**src/rtl/decode_stage_pkg.sv**
```systemverilog
// Shared types and constants for the RV32I/RV64I decode stage.
package decode_stage_pkg;

  // Widest supported datapath; narrower builds truncate the immediate at use.
  localparam int MAX_XLEN = 64;

  typedef enum logic [2:0] {
    FMT_R       = 3'd0,
    FMT_I       = 3'd1,
    FMT_S       = 3'd2,
    FMT_B       = 3'd3,
    FMT_U       = 3'd4,
    FMT_J       = 3'd5,
    FMT_INVALID = 3'd6
  } inst_format_e;

  typedef enum logic [1:0] {
    ST_EMPTY = 2'd0,
    ST_ONE   = 2'd1,
    ST_FULL  = 2'd2
  } buf_state_e;

  localparam logic [6:0] OPC_LOAD      = 7'b0000011;
  localparam logic [6:0] OPC_MISC_MEM  = 7'b0001111;
  localparam logic [6:0] OPC_OP_IMM    = 7'b0010011;
  localparam logic [6:0] OPC_AUIPC     = 7'b0010111;
  localparam logic [6:0] OPC_OP_IMM_32 = 7'b0011011;
  localparam logic [6:0] OPC_STORE     = 7'b0100011;
  localparam logic [6:0] OPC_OP        = 7'b0110011;
  localparam logic [6:0] OPC_LUI       = 7'b0110111;
  localparam logic [6:0] OPC_OP_32     = 7'b0111011;
  localparam logic [6:0] OPC_BRANCH    = 7'b1100011;
  localparam logic [6:0] OPC_JALR      = 7'b1100111;
  localparam logic [6:0] OPC_JAL       = 7'b1101111;
  localparam logic [6:0] OPC_SYSTEM    = 7'b1110011;

  localparam logic [31:0] INST_ECALL  = 32'h0000_0073;
  localparam logic [31:0] INST_EBREAK = 32'h0010_0073;

  // Decoded bundle; imm is always held at MAX_XLEN and sign-extended to it.
  typedef struct packed {
    logic [MAX_XLEN-1:0] imm;
    logic [6:0]          opcode;
    logic [2:0]          funct3;
    logic [6:0]          funct7;
    logic [4:0]          rs1;
    logic [4:0]          rs2;
    logic [4:0]          rd;
    inst_format_e        fmt;
    logic                uses_rs1;
    logic                uses_rs2;
    logic                writes_rd;
    logic                illegal;
  } decoded_t;

endpackage

```
**src/rtl/decode_stage_decoder_core.sv**
```systemverilog
// Pure combinational RV32I/RV64I instruction decoder: raw word -> decoded_t.
module decoder_core
  import decode_stage_pkg::*;
#(
  parameter int XLEN = 32,
  parameter int RV_M = 0
) (
  input  logic [31:0] inst_i,
  output decoded_t    dec_o
);

  localparam bit RV64  = (XLEN == 64);
  localparam bit HAS_M = (RV_M != 0);

  logic [6:0]   opc;
  logic [2:0]   f3;
  logic [6:0]   f7;
  logic [4:0]   rd_field;
  inst_format_e fmt;
  logic         ill;
  logic         shift_imm;
  logic         no_rs1_rd;
  logic         sh32_ok;
  logic         sh64_ok;
  logic         op_f7_ok;
  logic         use_rs1;
  logic         use_rs2;
  logic         use_rd;
  logic [MAX_XLEN-1:0] imm;

  assign opc      = inst_i[6:0];
  assign f3       = inst_i[14:12];
  assign f7       = inst_i[31:25];
  assign rd_field = inst_i[11:7];

  // 5-bit shamt forms: only srai may set inst[30]; inst[25] is shamt[5] and illegal here.
  assign sh32_ok = (f3 == 3'b001) ? (f7 == 7'b0000000)
                                  : ((f7 == 7'b0000000) || (f7 == 7'b0100000));
  // 6-bit shamt form: inst[25] belongs to the shift amount.
  assign sh64_ok = (f3 == 3'b001) ? (inst_i[31:26] == 6'b000000)
                                  : ((inst_i[31:26] == 6'b000000) || (inst_i[31:26] == 6'b010000));
  assign op_f7_ok = (f7 == 7'b0000000)
                 || ((f7 == 7'b0100000) && ((f3 == 3'b000) || (f3 == 3'b101)))
                 || (HAS_M && (f7 == 7'b0000001));

  // Opcode classification: format, legality, shift-immediate and FENCE/SYSTEM marking.
  always_comb begin
    fmt       = FMT_INVALID;
    ill       = 1'b0;
    shift_imm = 1'b0;
    no_rs1_rd = 1'b0;
    case (opc)
      OPC_LOAD: begin
        fmt = FMT_I;
        ill = (f3 == 3'b111) || (!RV64 && ((f3 == 3'b011) || (f3 == 3'b110)));
      end
      OPC_MISC_MEM: begin
        fmt       = FMT_I;
        no_rs1_rd = 1'b1;
        ill       = (f3 != 3'b000);
      end
      OPC_OP_IMM: begin
        fmt       = FMT_I;
        shift_imm = (f3 == 3'b001) || (f3 == 3'b101);
        if (shift_imm) ill = RV64 ? !sh64_ok : !sh32_ok;
      end
      OPC_AUIPC: fmt = FMT_U;
      OPC_OP_IMM_32: begin
        fmt       = FMT_I;
        shift_imm = (f3 == 3'b001) || (f3 == 3'b101);
        ill       = !RV64 || (shift_imm && !sh32_ok);
      end
      OPC_STORE: begin
        fmt = FMT_S;
        ill = f3[2] || (!RV64 && (f3 == 3'b011));
      end
      OPC_OP: begin
        fmt = FMT_R;
        ill = !op_f7_ok;
      end
      OPC_LUI: fmt = FMT_U;
      OPC_OP_32: begin
        fmt = FMT_R;
        ill = !RV64 || !op_f7_ok;
      end
      OPC_BRANCH: begin
        fmt = FMT_B;
        ill = (f3 == 3'b010) || (f3 == 3'b011);
      end
      OPC_JALR: begin
        fmt = FMT_I;
        ill = (f3 != 3'b000);
      end
      OPC_JAL: fmt = FMT_J;
      OPC_SYSTEM: begin
        fmt       = FMT_I;
        no_rs1_rd = 1'b1;
        ill       = (inst_i != INST_ECALL) && (inst_i != INST_EBREAK);
      end
      default: begin
        fmt = FMT_INVALID;
        ill = 1'b1;
      end
    endcase
  end

  // Register usage and immediate assembly, both selected by format.
  always_comb begin
    use_rs1 = 1'b0;
    use_rs2 = 1'b0;
    use_rd  = 1'b0;
    imm     = '0;
    case (fmt)
      FMT_R: begin
        use_rs1 = 1'b1;
        use_rs2 = 1'b1;
        use_rd  = 1'b1;
      end
      FMT_I: begin
        use_rs1 = !no_rs1_rd;
        use_rd  = !no_rs1_rd;
        imm     = {{(MAX_XLEN-12){inst_i[31]}}, inst_i[31:20]};
      end
      FMT_S: begin
        use_rs1 = 1'b1;
        use_rs2 = 1'b1;
        imm     = {{(MAX_XLEN-12){inst_i[31]}}, inst_i[31:25], inst_i[11:7]};
      end
      FMT_B: begin
        use_rs1 = 1'b1;
        use_rs2 = 1'b1;
        imm     = {{(MAX_XLEN-13){inst_i[31]}}, inst_i[31], inst_i[7],
                   inst_i[30:25], inst_i[11:8], 1'b0};
      end
      FMT_U: begin
        use_rd = 1'b1;
        imm    = {{(MAX_XLEN-32){inst_i[31]}}, inst_i[31:12], 12'b0};
      end
      FMT_J: begin
        use_rd = 1'b1;
        imm    = {{(MAX_XLEN-21){inst_i[31]}}, inst_i[31], inst_i[19:12],
                  inst_i[20], inst_i[30:21], 1'b0};
      end
      default: begin
        use_rs1 = 1'b0;
        use_rs2 = 1'b0;
        use_rd  = 1'b0;
        imm     = '0;
      end
    endcase
  end

  // Bundle assembly; illegal encodings keep their fields but claim no registers.
  always_comb begin
    dec_o           = '0;
    dec_o.imm       = imm;
    dec_o.opcode    = opc;
    dec_o.funct3    = f3;
    dec_o.fmt       = fmt;
    dec_o.illegal   = ill;
    dec_o.rs1       = use_rs1 ? inst_i[19:15] : 5'd0;
    dec_o.rs2       = use_rs2 ? inst_i[24:20] : 5'd0;
    dec_o.rd        = use_rd  ? rd_field      : 5'd0;
    dec_o.uses_rs1  = use_rs1 && !ill;
    dec_o.uses_rs2  = use_rs2 && !ill;
    dec_o.writes_rd = use_rd && (rd_field != 5'd0) && !ill;
    if (fmt == FMT_R) begin
      dec_o.funct7 = f7;
    end else if (shift_imm) begin
      // RV64 OP-IMM shifts reuse inst[25] as shamt[5], so it is masked out of funct7.
      dec_o.funct7 = (RV64 && (opc == OPC_OP_IMM)) ? {inst_i[31:26], 1'b0} : f7;
    end
  end

endmodule

```
**src/rtl/decode_stage.sv**
```systemverilog
// Registered decode stage: elastic two-entry buffer around decoder_core with flush.
module decode_stage
  import decode_stage_pkg::*;
#(
  parameter int XLEN = 32,
  parameter int RV_M = 0,
  parameter int SKID = 1
) (
  input  logic            clk_i,
  input  logic            rst_i,
  input  logic            flush_i,
  input  logic            in_valid_i,
  output logic            in_ready_o,
  input  logic [31:0]     inst_i,
  input  logic [XLEN-1:0] pc_i,
  output logic            out_valid_o,
  input  logic            out_ready_i,
  output logic [XLEN-1:0] pc_o,
  output logic [6:0]      opcode_o,
  output logic [2:0]      funct3_o,
  output logic [6:0]      funct7_o,
  output logic [4:0]      rs1_o,
  output logic [4:0]      rs2_o,
  output logic [4:0]      rd_o,
  output logic [XLEN-1:0] imm_o,
  output inst_format_e    format_o,
  output logic            uses_rs1_o,
  output logic            uses_rs2_o,
  output logic            writes_rd_o,
  output logic            illegal_o
);

  localparam bit HAS_SKID = (SKID != 0);

  buf_state_e      state_q;
  buf_state_e      state_d;
  decoded_t        dec_in;
  decoded_t        out_dec_q;
  decoded_t        skid_dec_q;
  logic [XLEN-1:0] out_pc_q;
  logic [XLEN-1:0] skid_pc_q;
  logic            accept;
  logic            load_out_in;
  logic            load_out_skid;
  logic            load_skid;

  decoder_core #(
    .XLEN (XLEN),
    .RV_M (RV_M)
  ) u_decoder_core (
    .inst_i (inst_i),
    .dec_o  (dec_in)
  );

  generate
    if (HAS_SKID) begin : g_ready_skid
      assign in_ready_o = (state_q != ST_FULL);
    end else begin : g_ready_pass
      assign in_ready_o = (state_q == ST_EMPTY) || out_ready_i;
    end
  endgenerate

  assign out_valid_o = (state_q != ST_EMPTY);
  // A flushed cycle never takes the incoming instruction.
  assign accept      = in_valid_i && in_ready_o && !flush_i;

  // Buffer occupancy register.
  always_ff @(posedge clk_i or posedge rst_i) begin
    if (rst_i) state_q <= ST_EMPTY;
    else       state_q <= state_d;
  end

  // Occupancy transitions and which register each transfer loads.
  always_comb begin
    state_d       = state_q;
    load_out_in   = 1'b0;
    load_out_skid = 1'b0;
    load_skid     = 1'b0;
    case (state_q)
      ST_EMPTY: begin
        if (accept) begin
          state_d     = ST_ONE;
          load_out_in = 1'b1;
        end
      end
      ST_ONE: begin
        if (accept && out_ready_i) begin
          load_out_in = 1'b1;
        end else if (accept && HAS_SKID) begin
          state_d   = ST_FULL;
          load_skid = 1'b1;
        end else if (out_ready_i) begin
          state_d = ST_EMPTY;
        end
      end
      ST_FULL: begin
        if (out_ready_i) begin
          state_d       = ST_ONE;
          load_out_skid = 1'b1;
        end
      end
      default: state_d = ST_EMPTY;
    endcase
    if (flush_i) begin
      state_d       = ST_EMPTY;
      load_out_skid = 1'b0;
    end
  end

  // ---- output stage: cleared on reset so no stale bundle is ever visible ----
  // Output register: refilled from the decoder or promoted from the skid entry.
  always_ff @(posedge clk_i or posedge rst_i) begin
    if (rst_i) begin
      out_dec_q <= '0;
      out_pc_q  <= '0;
    end else if (load_out_in) begin
      out_dec_q <= dec_in;
      out_pc_q  <= pc_i;
    end else if (load_out_skid) begin
      out_dec_q <= skid_dec_q;
      out_pc_q  <= skid_pc_q;
    end
  end

  // ---- skid stage: only meaningful while the buffer is FULL ----
  // Skid register catches the instruction accepted while the output is stalled.
  always_ff @(posedge clk_i) begin
    if (load_skid) begin
      skid_dec_q <= dec_in;
      skid_pc_q  <= pc_i;
    end
  end

  generate
    if (XLEN < MAX_XLEN) begin : g_imm_trunc
      logic unused_imm_hi;
      assign unused_imm_hi = ^out_dec_q.imm[MAX_XLEN-1:XLEN];
    end
  endgenerate

  assign pc_o        = out_pc_q;
  assign opcode_o    = out_dec_q.opcode;
  assign funct3_o    = out_dec_q.funct3;
  assign funct7_o    = out_dec_q.funct7;
  assign rs1_o       = out_dec_q.rs1;
  assign rs2_o       = out_dec_q.rs2;
  assign rd_o        = out_dec_q.rd;
  assign imm_o       = out_dec_q.imm[XLEN-1:0];
  assign format_o    = out_dec_q.fmt;
  assign uses_rs1_o  = out_dec_q.uses_rs1;
  assign uses_rs2_o  = out_dec_q.uses_rs2;
  assign writes_rd_o = out_dec_q.writes_rd;
  assign illegal_o   = out_dec_q.illegal;

endmodule

```
**config.mk**
```make
export PLATFORM = ihp-sg13g2
export DESIGN_NAME = decode_stage
export DESIGN_NICKNAME = d
export VERILOG_FILES = /design/src/rtl/decode_stage_pkg.sv /design/src/rtl/decode_stage_decoder_core.sv /design/src/rtl/decode_stage.sv
export SDC_FILE = /design/constraint.sdc
export NUM_CORES = 1
export LEC_CHECK = 0
export BUFFER_PORTS_ARGS = -buffer_cell sg13g2_buf_2
export CORE_ASPECT_RATIO = 0.75
export CORE_MARGIN = 30
export CORE_UTILIZATION = 25
export DETAILED_ROUTE_END_ITERATION = 8
export GPL_TIMING_DRIVEN = 1
export HOLD_SLACK_MARGIN = 0.15
export MAX_ROUTING_LAYER = Metal4
export PLACE_DENSITY = 0.45
export SLEW_MARGIN = 20
export SYNTH_ARGS = -nofsm -noshare
export SYNTH_HDL_FRONTEND = slang
export SYNTH_SLANG_ARGS = --single-unit
export TNS_END_PERCENT = 100
```
**constraint.sdc**
```tcl
create_clock -name clk_i -period 6.4 [get_ports clk_i]
set_clock_uncertainty 0.2 [all_clocks]
set_input_delay 1.28 -clock clk_i [delete_from_list [all_inputs] [get_ports clk_i]]
set_output_delay 1.28 -clock clk_i [all_outputs]
set_load 0.01 [all_outputs]
```
Word-level counts from Yosys, hierarchy flattened
Index checks and enable logic that the tools add are counted.
{"block": "totals", "out_inout_bits": 105, "in_bits": 69, "ramBits": 0, "ff_bits": 208, "rom_bits": 0, "word_cells": 135, "memories": 0, "latch_bits": 0}
{"block": "classes", "shift": 0, "n_eq_ne": 34, "multipliers": 0, "div": 0, "add_sub_neg": 0, "n_mux": 34, "n_reduce_logical": 40, "bitwise": 0, "magnitude_cmp": 0}
{"cell": "case mux 32 bit (5 select lines)", "n": 1}
{"cell": "2-to-1 mux 71 bit", "n": 2}
{"cell": "2-to-1 mux 32 bit", "n": 2}
{"cell": "== test 7 x 6 -> 1 bit (second input constant)", "n": 5}
{"cell": "inequality test 32 x 21 -> 1 bit (second input constant)", "n": 1}
{"cell": "inequality test 32 x 7 -> 1 bit (second input constant)", "n": 1}
{"cell": "== test 7 bit (second input constant)", "n": 4}
{"cell": "== test 7 x 5 -> 1 bit (second input constant)", "n": 3}
{"cell": "case mux 3 bit (6 select lines)", "n": 1}
{"cell": "== test 3 bit (second input constant)", "n": 5}
{"cell": "2-to-1 mux 5 bit", "n": 3}
{"cell": "2-to-1 mux 7 bit", "n": 2}
{"cell": "== test 3 x 2 -> 1 bit (second input constant)", "n": 4}
{"cell": "2-to-1 mux 1 bit", "n": 12}
{"cell": "2-to-1 mux 2 bit", "n": 6}
{"cell": "OR reduction 2 bit", "n": 5}
{"cell": "logical AND 1 bit", "n": 9}
{"cell": "inequality test 3 bit (second input constant)", "n": 3}
{"cell": "OR reduction 3 bit", "n": 3}
{"cell": "logical OR 1 bit", "n": 8}
{"cell": "case mux 1 bit (8 select lines)", "n": 1}
{"cell": "== test 7 x 2 -> 1 bit (second input constant)", "n": 1}
{"cell": "== test 7 x 4 -> 1 bit (second input constant)", "n": 1}
{"cell": "zero test 7 bit", "n": 1}
{"cell": "15 further kinds", "n": 24}

Depth between registers and ports, before layout
Gate-level depths: netlist of run 1.
{"block": "depth", "depth_word": 9, "mapped_depth": 9, "depth_no_buf": 6}

Cells and area by module
From an unflattened synthesis of run 1, not the netlist that was laid out.
{"block": "hier_totals", "cells_unflattened": 807, "area_unflattened_um2": 19022.1}
{"mod": "decode_stage", "n_inst": 1, "area_per_inst_um2": 16888.4, "cells_each": 571}
{"mod": "decoder_core", "n_inst": 1, "area_per_inst_um2": 2133.7, "cells_each": 236}

Worst setup path after synthesis of run 1
OpenSTA, ideal clock, no wires.
{"block": "synth_path", "path_kind": "input port to flip-flop", "startpoint": "in inst_i[30]", "endpoint": "reg out_dec_q, in the netlist illegal_o", "setup_time_ns": 0.119, "arrival_ns": 2.222, "stages": 8, "path_slack_ns": 3.859, "required_ns": 6.081, "path_buffers": 2, "cell_sequence": "buf_1 nor4_1 nand4_1 or3_1 a221oi_1 o21ai_1 buf_2 a21o_1"}
{"block": "synth_between", "elab_chain_len": 7}
{"item": "from (decl)", "line": "decode_stage.sv:14", "source": "input logic [31:0] inst_i,"}
{"item": "== test 7 x 6 -> 1 bit / zero test 7 bit (equally long branches)"}
{"item": "logical OR 1 bit", "line": "decode_stage_decoder_core.sv:38", "source": ": ((f7 == 7'b0000000) || (f7 == 7'b0100000));"}
{"item": "2-to-1 mux 1 bit", "line": "decode_stage_decoder_core.sv:37", "source": "assign sh32_ok = (f3 == 3'b001) ? (f7 == 7'b0000000)"}
{"item": "zero test 1 bit", "line": "decode_stage_decoder_core.sv:65", "source": "if (shift_imm) ill = RV64 ? !sh64_ok : !sh32_ok;"}
{"item": "2-to-1 mux 1 bit", "line": "decode_stage_decoder_core.sv:65"}
{"item": "case mux 1 bit (8 select lines) (*)", "line": "decode_stage_decoder_core.sv:52", "source": "case (opc)"}
{"item": "2-to-1 mux 71 bit (*)", "line": "decode_stage.sv:116", "source": "end else if (load_out_in) begin"}
{"item": "to (signal assigned)", "line": "decode_stage.sv:117", "source": "out_dec_q <= dec_in;"}
{"item": "to (signal assigned)", "line": "decode_stage.sv:120", "source": "out_dec_q <= skid_dec_q;"}
{"item": "to (decl)", "line": "decode_stage.sv:38", "source": "decoded_t out_dec_q;"}
Every way passes the cells marked *; elsewhere a longest branch is shown, timed or not.
A chain may end at the register's enable or synchronous reset.

Worst setup path after layout of run 1
{"block": "layout_path", "startpoint": "in out_ready_i", "endpoint": "reg out_dec_q, in the netlist funct3_o[1]"}
{"block": "layout_between", "elab_chain_len": 4}
{"item": "from (decl)", "line": "decode_stage.sv:17", "source": "input logic out_ready_i,"}
{"item": "logical AND 1 bit / 2-to-1 mux 1 bit (equally long branches)", "line": "decode_stage.sv:87, decode_stage.sv:97"}
{"item": "2-to-1 mux 1 bit (on tied branches)", "line": "decode_stage.sv:87, decode_stage.sv:79"}
{"item": "case mux 1 bit (2 select lines) / 2-to-1 mux 1 bit (equally long branches)", "line": "decode_stage.sv:79, decode_stage.sv:104"}
{"item": "2-to-1 mux 71 bit / nonzero test 2 bit (equally long branches)"}
Several ways; a longest one is shown, not always the timed one.

==> impl_summary.txt, run 1 <==
----------------------------------------------------
[Placed design]
  DP Area ... slightly below 20000 um^2
  HPWL after detailed placement ... 36.4 mm
  Placer congestion estimate ... between 0.6 and 0.7
  Total of buffers placed on input and output ports ... about 170

[STA]
  Achievable frequency ... 264 MHz
  Headroom to the max-slew limit ... between 70% and 80%
  Number of endpoints with negative hold slack in the final report ... 0
  Max-fanout violation count ... 0
  TNS Setup ... 0 ns
  Setup repair after global routing missed its margin ... false
  Final setup viols ... 0
  Tightest Pin Transition ... 0.603 ns
  Max Slew Vio Count ... 0
  Shortest clock period the worst path allows after layout ... 3.79 ns
  Final Cycle Share ... 59.2%

[Detailed routing]
  DRT Metal2 WL ... 26.5 mm
  Detailed Routing Iterations Pass 1 ... 5
  Number of DRC markers after the initial detailed-route iteration ... around 320
  Detailed-route vias per instance ... approximately 5.7
  Post-Route WL ... between 40 and 50 mm
  Average wire per standard cell ... between 30 and 40 um
  Total via count after detailed routing ... ~8700
  Routed Antenna Nets ... 0
  Drc violations ... 0
  Routed wl Metal4 ... 709 um
  Metal3 wire len ... roughly 22 mm

[Synth]
  Library cell occupying the most area in the post-synthesis netlist ... sg13g2_dfrbpq_1
  Mean area per synthesized cell ... 18.1 um^2
  Post-synthesis instance total ... 949
  Sequential fraction of the synthesis area ... between 50% and 60%
  Synth top area share ... between 50% and 60%
  Post-synthesis register bit count ... 208
  YS warnings ... 1
  Leading post-synthesis cells by cell area ... sg13g2_dfrbpq_1 (59%), sg13g2_a22oi_1 (7.7%), sg13g2_nand2_1 (7.4%)
  Count of cell types in the netlist ... 31
  Post-Syn Area ... 17200 um^2

[Global routing]
  Antenna violations before repair ... 0
  Pin count of the biggest net entering global routing ... 9
  GRT Total Usage ... just over 8%
  Global-route wire length before repair ... about 70 mm
  Number of global-route vias before repair ... approximately 9600
  GRT Residual Overflow ... 0

[Status]
  Run status ... completed

[CTS]
  CTS tree ... done
  Clock root buffer ... sg13g2_buf_16
  H-tree depth reported by CTS ... 2
  CTS sink cnt ... approximately 210
  Longest Clk Path Bufs ... 3
  TritonCTS buffer count ... 31
  Clock Latency Late Sink ... 0.25 ns
  Clock slew at reported path FFs ... roughly 0.030 ns

[Hold path]
  Worst min path class ... register to register

[Setup path]
  Sort of element at the end of the critical path ... register
  Largest stage delay on the critical path ... approximately 0.48 ns
  Sum of buffers and inverters on the critical path ... 9
  Family of cells with the greatest summed delay on the critical path ... buffers and inverters
  Type of the setup path with the least slack ... primary input to register
  Most used cell, CP ... sg13g2_buf_1
  Critical path startpoint category ... primary input
  Top fanout value on the critical path ... 8
  Data arrival time of the critical path ... roughly 3.7 ns
  Slowest CP cell ... sg13g2_nor3_1
  Crit path cell chain ... buf_2, inv_1, nor3_1, buf_1, buf_1, buf_1, buf_1, buf_1, buf_1, a22oi_1, nand2_1, dlygate4sd3_1
  Data required, critical path ... around 6.3 ns

[Power]
  Fraction of power spent switching nets ... between 15 and 20%
  Gate power share ... 13.9%
  Clk pwr share ... roughly a third
  Net switching power figure ... between 600 and 700 uW
  Max IR drop VDD ... ~3300 uV
  Cell-internal power ... 3.04 mW
  Leakage power ... between 2000 and 3000 nW
  Sequential share of power ... 54.7%
  Total power density per cell area ... 147 nW/um^2

[Die]
  Horiz. Die Dim ... 363 um
  Tap cell instance count ... 0
  Core box area ... between 60000 and 70000 um^2
  Die Height ... between 200 and 300 um
  Full die area ... between 100000 and 150000 um^2
  Total number of placement rows ... 60
  Initial Util ... 25.1%
  Ports ... approximately 170

[Cells and area]
  Post-synthesis to final-layout area growth ... 45.3%
  Area of all placed cells without fillers ... 25000 um^2
  Antenna diode count ... 0
  Share of post-route cells with drive strength above 1 ... 14.2%
  Number of nets in the layout ... ~1600

[Flow run]
  Number of maximum-capacitance violations ... 0

----------------------------------------------------
cells in the mapped netlist (all sizes together):
cell type	n
nor2b	12
a221oi	6
o21ai	114
nand3	19
dfrbpq	208
buf	77
a21oi	26
mux2	54
tiehi	1
nand4	3
nor4	6
inv	41
nand2	177
a21o	13
nor2	23
nand3b	2
and3	1
and2	7
nor3	16
or3	3
nand2b	12
a22oi	122
or2	6
sequential cells by signal, summed over array words and instances, names as in the netlist, 7 cells and up:
signal / cells
funct7_o: 7
imm_o: 32
opcode_o: 7
pc_o: 32
skid_dec_q: 71
skid_pc_q: 32
stage by stage:
stage	hold WS [ns]	setup slack (ns)	total power [mW]	instances	util [%]
2_1_floorplan	0.0624	2.91	2.18	1051	-
3_3_place_gp	0.0749	2.71	2.31	1247	28.6
3_5_place_dp	0.0779	2.64	2.31	1247	28.6
4_1_cts	0.150	2.59	3.70	1519	36.5
5_1_grt	0.157	2.37	3.80	1519	36.5
6_report	0.143	2.61	3.68	1519	36.5
path summary, 6_finish.rpt:
check / from / to / slack (ns) / cells past startpoint
min in group asynchronous: rst_i / pc_o[18] / 1.18 / 2
worst max-delay path: out_ready_i / funct3_o[1] / 2.61 / 12
max in group asynchronous: rst_i / rd_o[2] / 3.53 / 7
worst min register to register: skid_dec_q[38] / opcode_o[6] / 0.14 / 2
worst max register to register: state_q[0] / funct3_o[1] / 3.39 / 11
worst min-delay path: skid_dec_q[38] / opcode_o[6] / 0.14 / 2
power by group through the flow:
stage	logic, mW	registers [mW]	clock network (mW)
after CTS	0.515	2.01	1.17
after floorplan	0.144	2.04	0
final	0.510	2.01	1.16
after global placement	0.276	2.04	0
after detailed placement	0.276	2.04	0
after global routing	0.554	2.02	1.22
tightest hold or removal path, delay by kind of cell, from the launching register on:
kind,cells,cell delay (ns)
AO/OA/AOI/OAI,1,0.07
flip-flops,1,0.18
AND/OR/NAND/NOR,1,0.05
layout make-up:
| cell class | count | area (um^2) |
|---|---|---|
| timing repair buffer | 512 | 6200 |
| tie | 103 | 748 |
| multi-input combinational | 622 | 6150 |
| sequential | 208 | 10200 |
| inverter | 41 | 225 |
| fill | 4412 | 43600 |
| clock buffer | 33 | 1500 |
what timing repair did:
action / CTS / global route
hold buffers: 239 / 0
resized for setup: 0 / 0
hold endpoints to repair: 192 / 0
setup buffers: 0 / 0
cell usage in the layout (no fill, tap or decap), drive strengths merged:
master,n
dlygate4sd3,239
nor4,6
buf,306
o21ai,114
and3,1
a221oi,6
mux2,54
or2,6
nor2b,12
a22oi,122
nand3b,2
inv,41
nand2,177
nor2,23
nand4,3
nor3,16
and2,7
tiehi,103
nand2b,12
nand3,19
a21o,13
or3,3
dfrbpq,208
a21oi,26
cells by family (layout without fill, tap and decap cells):
group / count (synthesis) / after routing / share of synthesized area, %
simple gates: 287 / 287 / 13.3
other cells: 1 / 103 / 0.0422
compound gates: 281 / 281 / 16.7
flops: 208 / 208 / 59.2
mux: 54 / 54 / 5.69
buf+inv: 118 / 586 / 5.04
metal layers:
metal	share of wire [%]	GRT usage (%)
Metal5	0	-
Metal3	44	9.94
Metal4	1.5	0
Metal2	54	14.6
Power figures use the tool's default switching activity.
==> run 2, diff against run 1 <==
Settings changed: ABC_AREA set to 1.
Clock period 6.4 ns to 3.9 ns, I/O delays scaled along.
==> impl_summary.txt, run 2 <==
----------------------------------------------------
[Status]
  Run status ... completed

[Cells and area]
  Fillcell total ... 4325 (-2.0%)
  Area of the multi-input gates ... 5640 um^2 (-8.2%)
  Largest register FFs ... 71 (unchanged)
  Post-synthesis to final-layout area growth ... 45.1%
  Share of post-route cells with drive strength above 1 ... 15.1% (+0.94 points)
  Storage cell area ... 10200 um^2 (unchanged)
  Area of all placed cells without fillers ... 24400 um^2 (-2.2%)
  Number of nets in the layout ... 1580 (-0.50%)
  Antenna diode count ... 0 (unchanged)
  Commonest cells after routing, fill and taps aside ... sg13g2_dlygate4sd3_1 (222), sg13g2_dfrbpq_1 (208), sg13g2_nand2_1 (173), sg13g2_buf_2 (173), sg13g2_o21ai_1 (113)
  Post-Layout Cell Count ... 1511 (-0.53%)
  Register containing the most flip-flops in the final layout ... skid_dec_q
  Most frequent standard cell in the layout excluding fill and tap cells ... sg13g2_dlygate4sd3_1

[STA]
  Final Cycle Share ... approximately three quarters
  Final worst hold slack ... 0.145 ns (+0.00122 ns)
  Setup repair after global routing missed its margin ... false
  Achievable frequency ... ~340 MHz
  Final setup viols ... 0 (unchanged)
  Tightest Pin Transition ... 0.416 ns (-0.187 ns)
  TNS Setup ... 0 ns (unchanged)
  Max-fanout violation count ... 0 (unchanged)
  Number of endpoints with negative hold slack in the final report ... 0 (unchanged)
  Headroom to the max-slew limit ... 83.4% (+7.5 points)
  Shortest clock period the worst path allows after layout ... between 2 and 3 ns
  Max Slew Vio Count ... 0 (unchanged)

[Die]
  Die Height ... 285 um (-0.84%)
  Tap cell instance count ... 0 (unchanged)
  Ports ... 174 (unchanged)
  Total number of placement rows ... 59 (-1.7%)
  Initial Util ... 25.2% (+0.13 points)
  Horiz. Die Dim ... 360 um (-0.88%)
  Core box area ... 66800 um^2 (-2.6%)
  Full die area ... 102000 um^2 (-1.7%)

[Synth]
  Synth top area share ... 60.5% (+1.3 points)
  Combinational family with the most area after synthesis ... compound AO/OA/AOI/OAI gates
  Area fraction in and, or, nand and nor cells after synthesis ... 13.2% (-0.11 points)
  Post-Syn Area ... 16900 um^2 (-2.1%)
  YS warnings ... 1 (unchanged)
  Sequential fraction of the synthesis area ... 60.5% (+1.3 points)
  Top-count cell post-synth ... sg13g2_dfrbpq_1
  Top cells by instance count after synthesis ... sg13g2_dfrbpq_1 (208), sg13g2_nand2_1 (173), sg13g2_o21ai_1 (113), sg13g2_a22oi_1 (93), sg13g2_inv_1 (88)
  Xor and xnor area share after synthesis ... 0% (unchanged)
  Proportion of synthesized area in mux cells ... 5.60% (-0.094 points)
  Count of cell types in the netlist ... 28 (-9.7%)
  Leading post-synthesis cells by cell area ... sg13g2_dfrbpq_1 (60%), sg13g2_nand2_1 (7.5%), sg13g2_o21ai_1 (6.1%)
  Post-synthesis instance total ... 948 (-0.11%)
  Fraction of the mapped netlist area in compound gates ... 14.6% (-2.0 points)
  Commonest register cell after synthesis ... sg13g2_dfrbpq_1
  Library cell occupying the most area in the post-synthesis netlist ... sg13g2_dfrbpq_1
  Post-synthesis register bit count ... 208 (unchanged)
  Mean area per synthesized cell ... 17.8 um^2 (-2.0%)

[CTS]
  Clock slew at reported path FFs ... 0.03 ns (about the same)
  CTS sink cnt ... 208 (unchanged)
  CTS tree ... done
  TritonCTS buffer count ... 31 (unchanged)
  Clock root buffer ... sg13g2_buf_16
  Longest Clk Path Bufs ... 3 (unchanged)
  H-tree depth reported by CTS ... 2 (unchanged)
  Setup Buffers After CTS ... 0 (unchanged)
  Clock Latency Late Sink ... 0.26 ns (about the same)

[Hold path]
  Worst min path class ... register to register
  Min-Delay Startpoint ... skid_pc_q[16]

[Detailed routing]
  Detailed Routing Iterations Pass 1 ... 4 (-1)
  Number of DRC markers after the initial detailed-route iteration ... 341 (+7.9%)
  Routed Antenna Nets ... 0 (unchanged)
  DRT Metal2 WL ... 23.3 mm (-12%)
  Detailed-route vias per instance ... 5.49 (-4.3%)
  Metal3 wire len ... 23.2 mm (+7.1%)
  Average wire per standard cell ... 31.0 um (-3.6%)
  Routed wl Metal4 ... 315 um (-56%)
  Post-Route WL ... 46.9 mm (-4.1%)
  Drc violations ... 0 (unchanged)
  Total via count after detailed routing ... 8293 (-4.8%)

[Setup path]
  Startpoint of the worst setup timing path ... flush_i
  Sort of element at the end of the critical path ... register
  Critical path startpoint category ... primary input
  Data arrival time of the critical path ... 2.90 ns (-0.82 ns)
  Top fanout value on the critical path ... 8 (unchanged)
  Type of the setup path with the least slack ... primary input to register
  Data required, critical path ... 3.83 ns (-2.50 ns)
  Start of the worst register-to-register path ... state_q[1]

[Global routing]
  Number of global-route vias before repair ... 9344 (-2.8%)
  GRT Total Usage ... 8.14% (-0.18 points)
  GRT Residual Overflow ... 0 (unchanged)
  Antenna violations before repair ... 0 (unchanged)
  Pin count of the biggest net entering global routing ... 9 (unchanged)
  Global-route wire length before repair ... 69.2 mm (-3.6%)

[Power]
  Max IR drop VDD ... 4430 uV (+35%)
  Leakage power ... 2810 nW (-3.0%)
  Overall power consumption ... 7.39 mW (+100%)
  Total power density per cell area ... 302 nW/um^2 (+110%)

[Flow run]
  Number of maximum-capacitance violations ... 0 (unchanged)

[Placed design]
  HPWL after detailed placement ... 35.2 mm (-3.2%)
  DP Area ... 19300 um^2 (-1.4%)
  Post-placement cell count ... 1256 (+0.72%)
  Placer congestion estimate ... 0.657 (+6.3%)
  Total of buffers placed on input and output ports ... 173 (unchanged)

----------------------------------------------------
[run 2: where the power goes]
| group | switching, mW | internal (mW) |
|---|---|---|
| sequential | 0.154 | 3.70 |
| combinational | 0.573 | 1.07 |
| clock | 0.658 | 1.23 |
| total | 1.38 | 6.00 |
[run 2: per-layer routing]
layer,part of all wire (%),GRT usage [%]
Metal2,50,13.1
Metal3,50,10.7
Metal4,0.67,0
Metal5,0,-
[run 2: critical path, cell delays in order]
cell	delay, ns
sg13g2_buf_2	0.06
sg13g2_inv_1	0.03
sg13g2_nand2_1	0.05
sg13g2_nor3_1	0.06
sg13g2_nand2_1	0.05
sg13g2_nand2_1	0.20
sg13g2_nor2_1	0.28
sg13g2_buf_1	0.22
sg13g2_buf_1	0.23
sg13g2_buf_1	0.19
sg13g2_buf_1	0.22
sg13g2_a22oi_1	0.09
sg13g2_dlygate4sd3_1	0.40
sg13g2_nand2_1	0.04
[run 2: area by class of cell]
type	count	area share, %
sequential	208	41.7
timing repair buffer	486	23.9
multi-input combinational	589	23.1
clock buffer	33	6.12
tie	103	3.06
inverter	92	2.11
[run 2: kinds of logic after synthesis]
logic type,count (synthesis)
compound gates,252
buf+inv,150
flops,208
mux,52
other cells,1
simple gates,285
[run 2: path summary, 6_finish.rpt]
path                        endpoint  slack (ns)  cells after the start
max                        imm_o[19]        0.93                     14
min reg2reg                 pc_o[16]        0.14                      2
min in group asynchronous   pc_o[15]        0.74                      2
max in group asynchronous    rd_o[4]        1.92                      5
max reg2reg                imm_o[19]        1.30                     12
min                         pc_o[16]        0.14                      2
[run 2: through the flow]
stage	util [%]	worst slack [ns]
floorplan	-	0.907
CTS	36.6	0.940
finish	36.6	0.927
global placement	28.9	1.11
global route	36.6	0.779
detailed placement	28.9	1.04
[run 2: what timing repair did]
action | CTS | global route
resized for setup | 0 | 0
hold buffers | 222 | 0
hold endpoints to repair | 199 | 0
==> run 3, diff against run 2 <==
Settings changed: PLACE_DENSITY 0.45 to 0.47.
Clock period 3.9 ns to 2.7 ns, I/O delays scaled along.
==> impl_summary.txt, run 3 (same netlist as run 2, synthesis figures left out) <==
----------------------------------------------------
[Cells and area]
  Largest register FFs ... 71 (unchanged)
  Number of nets in the layout ... 1593 (+0.82%)
  Area of all placed cells without fillers ... 24600 um^2 (+0.62%)
  Post-Layout Cell Count ... 1524 (+0.86%)
  Most frequent standard cell in the layout excluding fill and tap cells ... sg13g2_dlygate4sd3_1
  Post-synthesis to final-layout area growth ... 46.0%
  Commonest cells after routing, fill and taps aside ... sg13g2_dlygate4sd3_1 (226), sg13g2_dfrbpq_1 (208), sg13g2_buf_2 (184)
  Antenna diode count ... 0 (unchanged)
  Share of post-route cells with drive strength above 1 ... 15.7% (+0.66 points)
  Register containing the most flip-flops in the final layout ... skid_dec_q

[Power]
  Total power density per cell area ... 435 nW/um^2 (+44%)
  Overall power consumption ... 10.7 mW (+45%)
  Clk pwr share ... 25.5% (about the same)
  Max IR drop VDD ... 9620 uV (+120%)
  Fraction of power spent switching nets ... 18.8% (+0.034 points)
  Gate power share ... 22.6% (+0.3 points)
  Cell-internal power ... 8.69 mW (+45%)
  Leakage power ... 2810 nW (about the same)
  Sequential share of power ... 51.9% (-0.2 points)
  Net switching power figure ... 2.01 mW (+45%)

[Global routing]
  Number of global-route vias before repair ... 9366 (+0.24%)
  GRT Total Usage ... 8.12% (-0.019 points)
  Antenna violations before repair ... 0 (unchanged)
  Global-route wire length before repair ... 68.8 mm (-0.68%)
  Pin count of the biggest net entering global routing ... 9 (unchanged)
  GRT Residual Overflow ... 0 (unchanged)

[STA]
  Setup repair after global routing missed its margin ... false
  Number of endpoints with negative hold slack in the final report ... 0 (unchanged)
  Tightest Pin Transition ... 0.476 ns (+0.0603 ns)
  TNS Setup ... 0 ns (unchanged)
  Max Slew Vio Count ... 0 (unchanged)
  Shortest clock period the worst path allows after layout ... 2.26 ns
  Max-fanout violation count ... 0 (unchanged)
  Achievable frequency ... roughly 440 MHz
  Final Cycle Share ... 83.7%
  Final setup viols ... 0 (unchanged)
  Headroom to the max-slew limit ... 81.0% (-2.4 points)

[Setup path]
  Worst-case register-to-register setup slack ... 0.62 ns (-0.68 ns)
  Slowest CP cell ... sg13g2_dlygate4sd3_1
  Data required, critical path ... 2.63 ns (-1.20 ns)
  Crit path cell chain ... buf_2, inv_1, nand2_1, nor3_1, nand2_1, nand2_1, buf_2, buf_1, buf_1, a22oi_1, o21ai_1, dlygate4sd3_1
  Type of the setup path with the least slack ... primary input to register
  Critical path startpoint category ... primary input
  Largest stage delay on the critical path ... 0.39 ns (about the same)
  Sort of element at the end of the critical path ... register
  Top fanout value on the critical path ... 8 (unchanged)
  Data arrival time of the critical path ... 2.19 ns (-0.71 ns)
  Most used cell, CP ... sg13g2_nand2_1

[Detailed routing]
  Total via count after detailed routing ... 8287 (-0.072%)
  Post-Route WL ... 46.8 mm (-0.12%)
  Drc violations ... 0 (unchanged)
  Number of DRC markers after the initial detailed-route iteration ... 279 (-18%)
  Average wire per standard cell ... 30.7 um (-0.97%)
  Routed Antenna Nets ... 0 (unchanged)
  Detailed Routing Iterations Pass 1 ... 4 (unchanged)
  Detailed-route vias per instance ... 5.44 (-0.92%)

[Placed design]
  Placer congestion estimate ... 0.664 (+1.0%)
  Total of buffers placed on input and output ports ... 173 (unchanged)
  DP Area ... 19400 um^2 (+0.45%)
  HPWL after detailed placement ... 35.5 mm (+0.72%)
  Post-placement cell count ... 1265 (+0.72%)

[Die]
  Die Height ... 285 um (unchanged)
  Total number of placement rows ... 59 (unchanged)
  Core box area ... 66800 um^2 (unchanged)
  Full die area ... 102000 um^2 (unchanged)
  Initial Util ... 25.2% (unchanged)
  Tap cell instance count ... 0 (unchanged)
  Ports ... 174 (unchanged)
  Horiz. Die Dim ... 360 um (unchanged)

[CTS]
  TritonCTS buffer count ... 31 (unchanged)
  Clock slew at reported path FFs ... 0.03 ns (about the same)
  Longest Clk Path Bufs ... 3 (unchanged)
  Setup Buffers After CTS ... 0 (unchanged)
  CTS tree ... done
  CTS sink cnt ... 208 (unchanged)
  Clock root buffer ... sg13g2_buf_16
  Clock Latency Late Sink ... 0.26 ns (about the same)
  H-tree depth reported by CTS ... 2 (unchanged)

[Flow run]
  Number of maximum-capacitance violations ... 0 (unchanged)

[Hold path]
  Worst min path class ... register to register

[Status]
  Run status ... completed

----------------------------------------------------
==> run 3: area by class of cell <==
class | instances | area, um^2
Fill cell | 4279 | 42200
Sequential cell | 208 | 10200
Timing Repair Buffer | 499 | 6010
Multi-Input combinational cell | 589 | 5640
Clock buffer | 33 | 1500
Tie cell | 103 | 748
Inverter | 92 | 517
==> run 3: path summary, 6_finish.rpt <==
path	from	to	depth (start not counted)
worst max-delay path	flush_i	pc_o[30]	12
worst max register to register	state_q[1]	rd_o[2]	11
max in group asynchronous	rst_i	pc_o[30]	4
worst min-delay path	skid_dec_q[27]	funct7_o[5]	2
worst min register to register	skid_dec_q[27]	funct7_o[5]	2
min in group asynchronous	rst_i	format_o[2]	3
==> run 3: power groups by stage <==
stage / Combinational (mW) / Sequential [mW] / Clock [mW]
after floorplan: 0.604 / 5.65 / 0
after global placement: 1.21 / 5.65 / 0
after detailed placement: 1.22 / 5.66 / 0
after CTS: 2.43 / 5.54 / 2.77
after global routing: 2.62 / 5.62 / 2.88
final: 2.41 / 5.55 / 2.73
==> run 3: stage by stage <==
stage               hold WS [ns]  util [%]  setup slack, ns
floorplan                 0.0690         -            0.833
global route               0.163      36.8            0.321
detailed placement        0.0858      29.1            0.431
global placement          0.0833      29.1            0.417
finish                     0.139      36.8            0.440
CTS                        0.150      36.8            0.471
==> run 3: per-layer routing <==
layer	GRT usage [%]	wire length, um	up-vias
Metal2	12.6	22900	3814
Metal3	10.9	23600	47
Metal5	-	0	-
Metal1	-	-	4426
Metal4	0.107	351	0
==> run 3: repair_timing <==
item	in CTS	in global routing
endpoints found under the hold margin	202	0
hold buffers	226	0
gates resized for setup	0	0
==> run 3: critical path, delay by kind of cell <==
family | cells | cell delay [ns]
buffers and inverters | 6 | 1.08
AO/OA/AOI/OAI | 2 | 0.15
AND/OR/NAND/NOR | 4 | 0.43
